===== config.mk =====
export PLATFORM = ihp-sg13g2
export DESIGN_NAME = rtc_time_set_ctrl
export DESIGN_NICKNAME = d
export VERILOG_FILES = /design/src/rtl/rtc_time_set_ctrl.sv
export SDC_FILE = /design/constraint.sdc
export NUM_CORES = 1
export LEC_CHECK = 0
export BUFFER_PORTS_ARGS = -buffer_cell sg13g2_buf_2
export CORE_MARGIN = 25
export CORE_UTILIZATION = 59
export CTS_CLUSTER_SIZE = 4
export DETAILED_ROUTE_END_ITERATION = 16
export PLACE_DENSITY = 0.82
export SLEW_MARGIN = 40
export SYNTH_ARGS = -nofsm -noshare
export SYNTH_HDL_FRONTEND = slang
export SYNTH_SLANG_ARGS = --single-unit

===== constraint.sdc =====
create_clock -name clock50MHz -period 1.7 [get_ports clock50MHz]
set_clock_uncertainty 0.2 [all_clocks]
set_input_delay 0.17 -clock clock50MHz [delete_from_list [all_inputs] [get_ports clock50MHz]]
set_output_delay 0.17 -clock clock50MHz [all_outputs]
set_load 0.01 [all_outputs]

===== src/rtl/rtc_time_set_ctrl.sv =====
// Manual time-set sequencer for the HH:MM:SS counter: syncs switch/buttons,
// debounces with auto-repeat, edits a shadow time and commits it with a load.
// Ports: clock50MHz, resetn (async low), man_switch, push_button[2:0] (low),
//   cur_hh/mm/ss in; count_hold, set_load, set_hh/mm/ss, set_state out.
module rtc_time_set_ctrl #(
  parameter int TICK_DIV     = 50000,
  parameter int DB_SAMPLES   = 8,
  parameter int REPEAT_DELAY = 500,
  parameter int REPEAT_RATE  = 200
) (
  input  logic       clock50MHz,
  input  logic       resetn,
  input  logic       man_switch,
  input  logic [2:0] push_button,
  input  logic [4:0] cur_hh,
  input  logic [5:0] cur_mm,
  input  logic [5:0] cur_ss,
  output logic       count_hold,
  output logic       set_load,
  output logic [4:0] set_hh,
  output logic [5:0] set_mm,
  output logic [5:0] set_ss,
  output logic [1:0] set_state
);

  localparam int TW = $clog2(TICK_DIV + 1);
  localparam int RW = $clog2(REPEAT_DELAY + 1);
  localparam int DB = DB_SAMPLES;

  typedef enum logic [1:0] {
    RUN     = 2'b00,
    CAPTURE = 2'b01,
    SET     = 2'b10,
    COMMIT  = 2'b11
  } state_t;

  logic [1:0] sw_sync;
  logic [2:0] pb_s1;
  logic [2:0] pb_s2;
  logic       sw;
  logic [2:0] lvl;

  logic [TW-1:0] tick_cnt;
  logic          tick;

  logic [2:0][DB-1:0] sh, sh_n;
  logic [2:0][RW-1:0] rpt, rpt_n;
  logic [2:0]         db, db_n;
  logic [2:0]         evt, evt_n;

  state_t     state, state_n;
  logic [4:0] hh_n;
  logic [5:0] mm_n;
  logic [5:0] ss_n;

  assign sw  = sw_sync[1];
  assign lvl = ~pb_s2;

  always_ff @(posedge clock50MHz or negedge resetn) begin
    if (!resetn) begin
      sw_sync <= '0;
      pb_s1   <= '1;
      pb_s2   <= '1;
    end else begin
      sw_sync <= {sw_sync[0], man_switch};
      pb_s1   <= push_button;
      pb_s2   <= pb_s1;
    end
  end

  assign tick = (tick_cnt == TW'(TICK_DIV - 1));

  always_ff @(posedge clock50MHz or negedge resetn) begin
    if (!resetn) tick_cnt <= '0;
    else if (tick) tick_cnt <= '0;
    else tick_cnt <= tick_cnt + 1'b1;
  end

  // Repeat counter runs while the debounced level is held; reaching
  // the delay re-arms it so later repeats come every REPEAT_RATE ticks.
  always_comb begin
    sh_n  = sh;
    db_n  = db;
    rpt_n = rpt;
    evt_n = '0;
    if (tick) begin
      for (int i = 0; i < 3; i++) begin
        sh_n[i] = {sh[i][DB-2:0], lvl[i]};
        if (&sh_n[i]) db_n[i] = 1'b1;
        else if (~|sh_n[i]) db_n[i] = 1'b0;
        if (db_n[i] && !db[i]) begin
          evt_n[i] = 1'b1;
          rpt_n[i] = '0;
        end else if (db_n[i]) begin
          if (rpt[i] == RW'(REPEAT_DELAY - 1)) begin
            evt_n[i] = 1'b1;
            rpt_n[i] = RW'(REPEAT_DELAY - REPEAT_RATE);
          end else begin
            rpt_n[i] = rpt[i] + 1'b1;
          end
        end else begin
          rpt_n[i] = '0;
        end
      end
    end
  end

  always_ff @(posedge clock50MHz or negedge resetn) begin
    if (!resetn) begin
      sh  <= '0;
      db  <= '0;
      rpt <= '0;
      evt <= '0;
    end else begin
      sh  <= sh_n;
      db  <= db_n;
      rpt <= rpt_n;
      evt <= evt_n;
    end
  end

  always_comb begin
    state_n = state;
    hh_n    = set_hh;
    mm_n    = set_mm;
    ss_n    = set_ss;
    unique case (state)
      RUN: begin
        if (sw) state_n = CAPTURE;
      end
      CAPTURE: begin
        hh_n    = cur_hh;
        mm_n    = cur_mm;
        ss_n    = cur_ss;
        state_n = SET;
      end
      SET: begin
        if (evt[2]) hh_n = (set_hh == 5'd23) ? 5'd0 : set_hh + 5'd1;
        if (evt[1]) mm_n = (set_mm == 6'd59) ? 6'd0 : set_mm + 6'd1;
        if (evt[0]) ss_n = (set_ss == 6'd59) ? 6'd0 : set_ss + 6'd1;
        if (!sw) state_n = COMMIT;
      end
      COMMIT: begin
        state_n = RUN;
      end
      default: state_n = RUN;
    endcase
  end

  always_ff @(posedge clock50MHz or negedge resetn) begin
    if (!resetn) begin
      state      <= RUN;
      count_hold <= 1'b0;
      set_load   <= 1'b0;
      set_hh     <= '0;
      set_mm     <= '0;
      set_ss     <= '0;
    end else begin
      state      <= state_n;
      count_hold <= (state_n != RUN);
      set_load   <= (state_n == COMMIT);
      set_hh     <= hh_n;
      set_mm     <= mm_n;
      set_ss     <= ss_n;
    end
  end

  assign set_state = state;

endmodule

==> flow_summary.toml, run 1 <==
[placement]
gp_congestion = 0.5594
port_buffers = 43
pre_cts_ws_ps = 129.3
place_hpwl_mm = 10.74
dpl_cell_area_mm2 = 0.009246
placed_cells = 555

[synthesis]
synthTopCellsByArea = "dfrbpq_1 (55%), o21ai_1 (7.3%), mux2_1 (4.6%)"
synthCells = 497
synth_top_area_frac = 0.5540
yosys.cell_types.count = 29
synth_top_cell_by_area = "dfrbpq_1"
seq_area_frac_synth = 0.5540
ys_ff_latch = 99
syn_avg_cell_area_um2 = 17.61
syn_area_mm2 = 0.008754
syn-num-nets = 520
yosysWarningCount = 1

[critical_path]
critPathArrivalTime_ps = 1620
cp_max_fo = 5
end_kind = "register"
r2r_slack_ps = 110
crit_start = "tick_cnt[0]"
worstPathRequired_ps = 1730
r2r_cells = 5
reg2reg_from = "tick_cnt[0]"
r2r_end = "tick_cnt[15]"
path_class = "reg -> reg"
worstSetupStartpointType = "register"

[global_routing]
grt_overflow = 0
grt_pass1_vias = 3966
grt_usage = 0.07175
grt_pass1_wl_mm = 24.59
grt_max_degree = 17
antenna_found_initial = 0

[timing]
tightest_slew_ps = 320.5
finalMaxSlewViolations = 0
holdWs_ps = 1.143
drv_fanout = 1
clock.fmax_mhz = 627.6
worst_slack_ps = 106.6
setup_viol = 0
maxSlewHeadroom = 0.8722
min_period_ps = 1593
tns_ps = 0
rsz0062_at_grt = "no"
finalHoldViolations = 0
finalCritPeriodShare = 0.9373

[cts]
cts_sinks = 99
cts_tree = "done"
cts_made_buffers = 17
clk_pin_slew_ps = 40
cts_max_level = 4
clockRootBuffer = "buf_4"
clock_latency_ps = 340
clock_path_buffers = 2

[flow_run]
max-cap-violations = 0

[power]
power.leakage_nw = 320.6
power_density_mw_per_mm2 = 580.7
power.total_mw = 5.886
ir_drop_mv = 10.32

[final_layout]
fin_area_mm2 = 0.01014
nets = 623
utilization = 0.7151
instances_no_fill = 611
synthToLayoutAreaGrowth_pct = 15.77
antenna_cells = 0
drive_above_1_share = 0.1146

[detailed_routing]
drt-total-wl_mm = 15.18
first_pass_iters = 6
routed-via-count = 3973
vias_per_cell = 6.502
drtIter0Drc = 281
antenna_left = 0
wl_per_cell_um = 24.84
route.detailed.drc = 0

[hold_path]
hold_depth = 0
whs_endpoint = "sw_sync[1]"
hp-class = "reg -> reg"
hp-start = "sw_sync[0]"

[die]
taps = 0
fp.dieW_um = 171.8
fp.dieArea_mm2 = 0.02952
die_h_um = 171.8
rows = 31
core_area_mm2 = 0.01417
num_io_pins = 44
initial_core_util = 0.6176

[outcome]
status = "finished with violations"
violations = "max-fanout violations"
==> how the worst max path moves through the flow <==
stage	end	slack, ps	depth (start not counted)
detailed placement	tick_cnt[15]	130	5
global placement	evt[1]	200	5
CTS	rpt[17]	100	6
finish	tick_cnt[15]	110	5
global route	set_ss[4]	10	5
floorplan	tick_cnt[15]	310	6
==> cells in the mapped netlist <==
master and instances:
dfrbpq_1 99, o21ai_1 70, nor2_1 40, inv_1 28, a21oi_1 25, nand4_1 24, mux2_1 22, buf_1 19
a22oi_1 18, nand2_1 16, or2_1 15, nand2b_1 14, and2_1 13, nor3_1 13, buf_2 10, nand3_1 10
a21o_1 9, xnor2_1 9, nor2b_1 8, and3_1 7, or4_1 6, xor2_1 5, nand3b_1 4, and4_1 3
nor4_1 3, nor4_2 3, or3_1 2, buf_4 1, nand2_2 1
==> routing by layer <==
| layer | up-vias | global-route usage | wire length, um |
|---|---|---|---|
| Metal1 | 2037 | - | - |
| Metal5 | - | 0 | 0 |
| Metal4 | 0 | 0 | 449 |
| Metal3 | 101 | 0.1110 | 6675 |
| Metal2 | 1835 | 0.1840 | 8049 |
==> flip-flops by register name (all words and copies together), names as in the netlist, 5 cells and up <==
register  flops
set_ss        6
rpt          27
tick_cnt     16
sh           21
set_hh        5
set_mm        6
==> cells by family (layout without fill, tap and decap cells) <==
group                  count (synthesis)  count (layout)  share of synthesized area
AND/OR/NAND/NOR                      182             182                     0.1982
AO/OA/AOI/OAI                        122             122                     0.1338
flip-flops                            99              99                     0.5540
buffers and inverters                 58             172                    0.04518
multiplexers                          22              22                    0.04560
XOR/XNOR                              14              14                    0.02321
==> repair_timing <==
| item | in CTS | in global routing |
|---|---|---|
| setup endpoints to repair | 0 | 35 |
| endpoints found under the hold margin | 28 | 0 |
| setup buffers | 0 | 1 |
| hold buffers | 25 | 0 |
| gates resized for setup | 0 | 1 |
==> layout by cell type, fill, tap and decap left out, types with 6 or more instances in the layout <==
| master | n |
|---|---|
| nor2_1 | 39 |
| and3_1 | 7 |
| nand2b_1 | 14 |
| or2_1 | 15 |
| or4_1 | 6 |
| a22oi_1 | 18 |
| nand4_1 | 24 |
| a21o_1 | 9 |
| nand3_1 | 10 |
| nand2_1 | 16 |
| xnor2_1 | 9 |
| o21ai_1 | 70 |
| inv_1 | 41 |
| and2_1 | 13 |
| nor3_1 | 13 |
| mux2_1 | 22 |
| nor2b_1 | 8 |
| buf_1 | 41 |
| dfrbpq_1 | 99 |
| buf_8 | 16 |
| dlygate4sd3_1 | 25 |
| buf_2 | 45 |
| a21oi_1 | 25 |
==> critical path: stages (launching register included) <==
cell	delay, ps
dfrbpq_1	230
nand4_1	180
nor4_2	320
nand4_1	260
or2_1	160
mux2_1	130
==> power by group <==
group | switching [mW] | total [mW] | internal (mW)
registers | 0.170 | 3.63 | 3.46
clock network | 0.592 | 1.33 | 0.734
logic | 0.534 | 0.931 | 0.397
total | 1.30 | 5.89 | 4.59
==> area by class of cell <==
class / instances / area (um2)
Clock inverter: 13 / 70.76
Timing Repair Buffer: 114 / 1158
Multi-Input combinational cell: 340 / 3513
Clock buffer: 17 / 391.9
Sequential cell: 99 / 4850
Fill cell: 614 / 4039
Inverter: 28 / 152.4
No activity file was read; power rests on OpenSTA's default activity.
==> run 2, diff against run 1 <==
- ABC_AREA: default -> 1
- CORE_UTILIZATION: 59 -> 58
- PLACE_DENSITY: 0.82 -> 0.81
==> run 2 against run 1 <==
Compared with the run above:
- the run still ends with max-fanout violations unresolved
- via count is 3.5% lower
- combinational power rose by 17%
- sequential power hardly changed
- critical endpoint unchanged
- largest cell class unchanged
==> flow_summary.toml, run 2 <==
[flow_run]
max-cap-violations = 0

[synthesis]
synthTopCellsByArea = "dfrbpq_1 (59%), inv_1 (5.4%), nor2_1 (5.0%)"
syn_avg_cell_area_um2 = 16.70
ys_ff_latch = 99
synth_top_area_frac = 0.5889
synth_compound_area_frac = 0.1028
synth_comb_area_leader = "simple AND/OR/NAND/NOR gates"
synth-simple-area-share = 0.1963
synthMuxAreaShare = 0.02203
ys.flop_type = "dfrbpq_1"
synth_top_cell_by_area = "dfrbpq_1"
syn_area_mm2 = 0.008236
synth_most_common_cell = "dfrbpq_1"
yosys.cell_types.count = 24
syn-num-nets = 516
seq_area_frac_synth = 0.5889
synthCells = 493
yosysWarningCount = 1
synth_xor_area_frac = 0.02468
synth_commonest_cells = "dfrbpq_1 (99), inv_1 (81), nor2_1 (57)"

[die]
rows = 31
initial_core_util = 0.5928
taps = 0
num_io_pins = 44
fp.dieArea_mm2 = 0.02862
die_h_um = 169.2
fp.dieW_um = 169.2
core_area_mm2 = 0.01389

[global_routing]
grt_usage = 0.06656
antenna_found_initial = 0
grt_max_degree = 17
grt_pass1_vias = 3756
grt_overflow = 0
grt_pass1_wl_mm = 22.46

[detailed_routing]
route.detailed.drc = 0
vias_per_cell = 6.063
routed-wl-metal3_mm = 6.128
drt-metal2-wl_mm = 7.139
first_pass_iters = 4
wl_per_cell_um = 21.81
routed-via-count = 3832
drt-total-wl_mm = 13.78
antenna_left = 0
metal4_length_um = 513
drtIter0Drc = 217

[final_layout]
regMostFlops = "rpt"
largest_reg_flops = 27
antenna_cells = 0
nets = 644
largestRegisters = "rpt x27, sh x21, tick_cnt x16"
final_common_cell = "dfrbpq_1"
drive_above_1_share = 0.1329
synthToLayoutAreaGrowth_pct = 20.03
fin_area_mm2 = 0.009885
layout_common_cells = "dfrbpq_1 (96), inv_1 (92), nor2_1 (55)"

[placement]
gp_congestion = 0.5471
dpl_cell_area_mm2 = 0.008860
place_hpwl_mm = 10.28
port_buffers = 43

[critical_path]
path_class = "reg -> reg"
cp_max_fo = 4
worstSetupStartpointType = "register"
worstPathRequired_ps = 1720
slowest_stage = "dfrbpq_2"
slowest_delay_ps = 190
path_common_cell = "nor3_2"
end_kind = "register"
cp_cell_sequence = "nand2_2 -> nor3_2 -> nand3_1 -> nor3_2 -> nand3_1 -> nor3_2 -> buf_2 -> nand4_1 -> nand2_1"
critPathArrivalTime_ps = 1630

[timing]
tightest_slew_ps = 257.8
setup_viol = 0
finalHoldViolations = 0
finalCritPeriodShare = 0.9451
clock.fmax_mhz = 622.4
finalMaxSlewViolations = 0
min_period_ps = 1607
maxSlewHeadroom = 0.8972
tns_ps = 0
drv_fanout = 1

[cts]
clockRootBuffer = "buf_4"
cts_made_buffers = 17
clock_latency_ps = 340
cts_sinks = 99
clock_path_buffers = 2
cts_tree = "done"
cts_max_level = 4
clk_pin_slew_ps = 40

[outcome]
violations = "max-fanout violations"
status = "finished with violations"

[power]
ir_drop_mv = 9.206
power_density_mw_per_mm2 = 606.1
power.leakage_nw = 322.9

[hold_path]
hp-class = "reg -> reg"
-- run 2: where the power goes --
part           internal (mW)  switching (mW)
Clock                  0.733           0.563
Combinational          0.426           0.664
Sequential              3.49           0.117
-- run 2: final cells by class --
class                   instances  area, um2
clock buffers                  17      391.9
flip-flops and latches         99       4855
repair buffers                122       1241
fillers                       591       4008
clock inverters                13      70.76
inverters                      81      444.5
multi-input cells             300       2881
-- run 2: cell families (layout without fill, tap and decap cells) --
family | count (synthesis) | after routing
AND/OR/NAND/NOR | 187 | 187
flip-flops | 99 | 99
buffers and inverters | 94 | 233
AO/OA/AOI/OAI | 89 | 89
XOR/XNOR | 14 | 14
multiplexers | 10 | 10
-- run 2: metrics by stage --
stage	instances	total power, mW	hold WS [ps]	utilization	setup slack (ps)
2_1_floorplan	493	4.239	-16.42	-	219.0
3_3_place_gp	563	4.614	-16.33	0.6377	112.9
3_5_place_dp	563	4.662	-15.78	0.6377	57.56
4_1_cts	618	5.993	0.1584	0.7004	38.55
5_1_grt	632	6.277	0.6518	0.7115	-26.48
6_report	632	5.991	1.470	0.7115	93.25
-- run 2: worst paths after layout --
kind                              from           end  slack [ps]  depth (start not counted)
min in group asynchronous       resetn       rpt[10]         220                          2
hold / removal              sw_sync[0]    sw_sync[1]           1                          0
setup reg to reg           tick_cnt[0]  tick_cnt[15]          90                          9
max in group asynchronous       resetn        sh[19]         570                          4
hold reg to reg             sw_sync[0]    sw_sync[1]           1                          0
setup / recovery           tick_cnt[0]  tick_cnt[15]          90                          9
-- run 2: routing by layer --
metal | global-route usage | vias up | part of all wire
Metal1 | - | 2004 | -
Metal5 | 0 | - | 0
Metal2 | 0.1716 | 1721 | 0.52
Metal3 | 0.1020 | 107 | 0.44
Metal4 | 0.0004723 | 0 | 0.037
-- run 2: timing repair --
action / CTS / global route
resized for setup: 0 / 12
setup buffers: 0 / 14
hold endpoints to repair: 25 / 0
setup endpoints to repair: 0 / 26
hold buffers: 25 / 0
-- run 2: critical path: cells and delay by family (launching register included) --
family / cells / cell delay [ps]
buf+inv: 1 / 120
flops: 1 / 190
simple gates: 8 / 1000
==> run 3, diff against run 2 <==
- RECOVER_POWER: default -> 25
==> run 3 against run 2 <==
Compared with the run above:
- the flow finishes with violations (negative hold slack, max-fanout violations)
- register-to-register slack hardly changed
- critical path depth stayed put
- clock power hardly changed
- final cell count stayed put
- largest cell class unchanged
- highest routed layer unchanged
==> flow_summary.toml, run 3 (synthesis gave the netlist of run 2 again) <==
[outcome]
status = "finished with violations"
violations = "negative hold slack, max-fanout violations"

[die]
num_io_pins = 44
taps = 0
fp.dieW_um = 169.2
fp.dieArea_mm2 = 0.02862
rows = 31
die_h_um = 169.2
initial_core_util = 0.5928
core_area_mm2 = 0.01389

[final_layout]
instances_no_fill = 632
drive_above_1_share = 0.1313
fillers = 592
largest_reg_flops = 27
regMostFlops = "rpt"
largestRegisters = "rpt x27, sh x21, tick_cnt x16"
final_common_cell = "dfrbpq_1"
utilization = 0.7114
layout_common_cells = "dfrbpq_1 (96), inv_1 (92), nor2_1 (55)"
antenna_cells = 0
nets = 644
synthToLayoutAreaGrowth_pct = 20.00

[global_routing]
grt_pass1_vias = 3756
antenna_found_initial = 0
grt_pass1_wl_mm = 22.46
grt.busiest_layer = "Metal2"
grt_util_metal2 = 0.1716
grt_overflow = 0
grt_max_degree = 17
use_metal4 = 0.0004723
grt_usage = 0.06656
use_metal3 = 0.1020

[cts]
cts_sinks = 99
cts_made_buffers = 17
clockRootBuffer = "buf_4"
cts_tree = "done"
cts_max_level = 4
clock_path_buffers = 2
clk_pin_slew_ps = 40
clock_latency_ps = 340

[placement]
pre_cts_ws_ps = 57.56
port_buffers = 43
place_hpwl_mm = 10.28
placed_cells = 563
gp_congestion = 0.5471

[detailed_routing]
routed-wl-metal3_mm = 6.156
wl_per_cell_um = 21.85
first_pass_iters = 4
metal4_length_um = 515
drt-metal2-wl_mm = 7.134
drtIter0Drc = 211
antenna_left = 0
route.detailed.drc = 0
routed-via-count = 3837
vias_per_cell = 6.071
drt-total-wl_mm = 13.81

[timing]
tightest_slew_ps = 257.8
worst_slack_ps = 93.53
setup_viol = 0
tns_ps = 0
finalMaxSlewViolations = 0
holdWs_ps = -0.6444
finalHoldViolations = 1
maxSlewHeadroom = 0.8972
clock.fmax_mhz = 622.5
drv_fanout = 1
min_period_ps = 1606
finalCritPeriodShare = 0.9450

[critical_path]
end_kind = "register"
reg2reg_from = "tick_cnt[0]"
crit_start = "tick_cnt[0]"
critPathCapture = "tick_cnt[15]"
worstSetupStartpointType = "register"
r2r_slack_ps = 90
worstPathRequired_ps = 1720
r2r_end = "tick_cnt[15]"
path_class = "reg -> reg"
r2r_cells = 9
critPathArrivalTime_ps = 1630
cp_max_fo = 4

[power]
power.leakage_nw = 322.8
power_density_mw_per_mm2 = 606.5
ir_drop_mv = 9.207

[hold_path]
hp-start = "sw_sync[0]"
hp-class = "reg -> reg"

[flow_run]
max-cap-violations = 0
## run 3: changes by cell type in the layout (fill, tap and decap cells not counted)
cell / delta
buf_1: +1
buf_2: -1
## run 3: worst min path at each step
stage | endpoint | cells past startpoint | slack, ps
2_1_floorplan | pb_s2[0] | 0 | -20
3_3_place_gp | pb_s2[0] | 0 | -20
3_5_place_dp | pb_s2[0] | 0 | -20
4_1_cts | sw_sync[1] | 0 | 0.2
5_1_grt | sw_sync[1] | 0 | 0.7
6_report | sw_sync[1] | 0 | -0.6
## run 3: critical path, cell delays in order, from the launching register on
cell      delay, ps
dfrbpq_2        190
nand2_2          70
nor3_2          140
nand3_1         180
nor3_2          150
nand3_1         150
nor3_2          160
buf_2           120
nand4_1         100
nand2_1          50
## run 3: area by class of cell
type / count / area (um2) / area share
Sequential cell: 99 / 4855 / 0.4913
Clock inverter: 13 / 70.76 / 0.007160
Inverter: 81 / 444.5 / 0.04498
Multi-Input combinational cell: 300 / 2881 / 0.2915
Clock buffer: 17 / 391.9 / 0.03965
Timing Repair Buffer: 122 / 1239 / 0.1254
## run 3: layer usage
layer,vias up,part of all wire
Metal5,-,0
Metal4,0,0.037
Metal3,106,0.45
Metal2,1727,0.52
Metal1,2004,-
## run 3: through the flow
step	power, mW	hold slack, ps	area [um2]
floorplan	4.239	-16.42	8236
global placement	4.614	-16.33	8860
detailed placement	4.662	-15.78	8860
CTS	5.993	0.1584	9731
global route	6.276	0.6518	9883
finish	5.994	-0.6444	9883
## run 3: timing repair
action	4_1_cts	5_1_grt
endpoints found under the setup margin	0	26
hold buffers	25	0
setup buffers	0	14
hold endpoints to repair	25	0
gates resized for setup	0	12
## run 3: where the power goes
part	switching [mW]	internal (mW)
clock	0.565	0.733
combinational	0.666	0.425
sequential	0.116	3.49
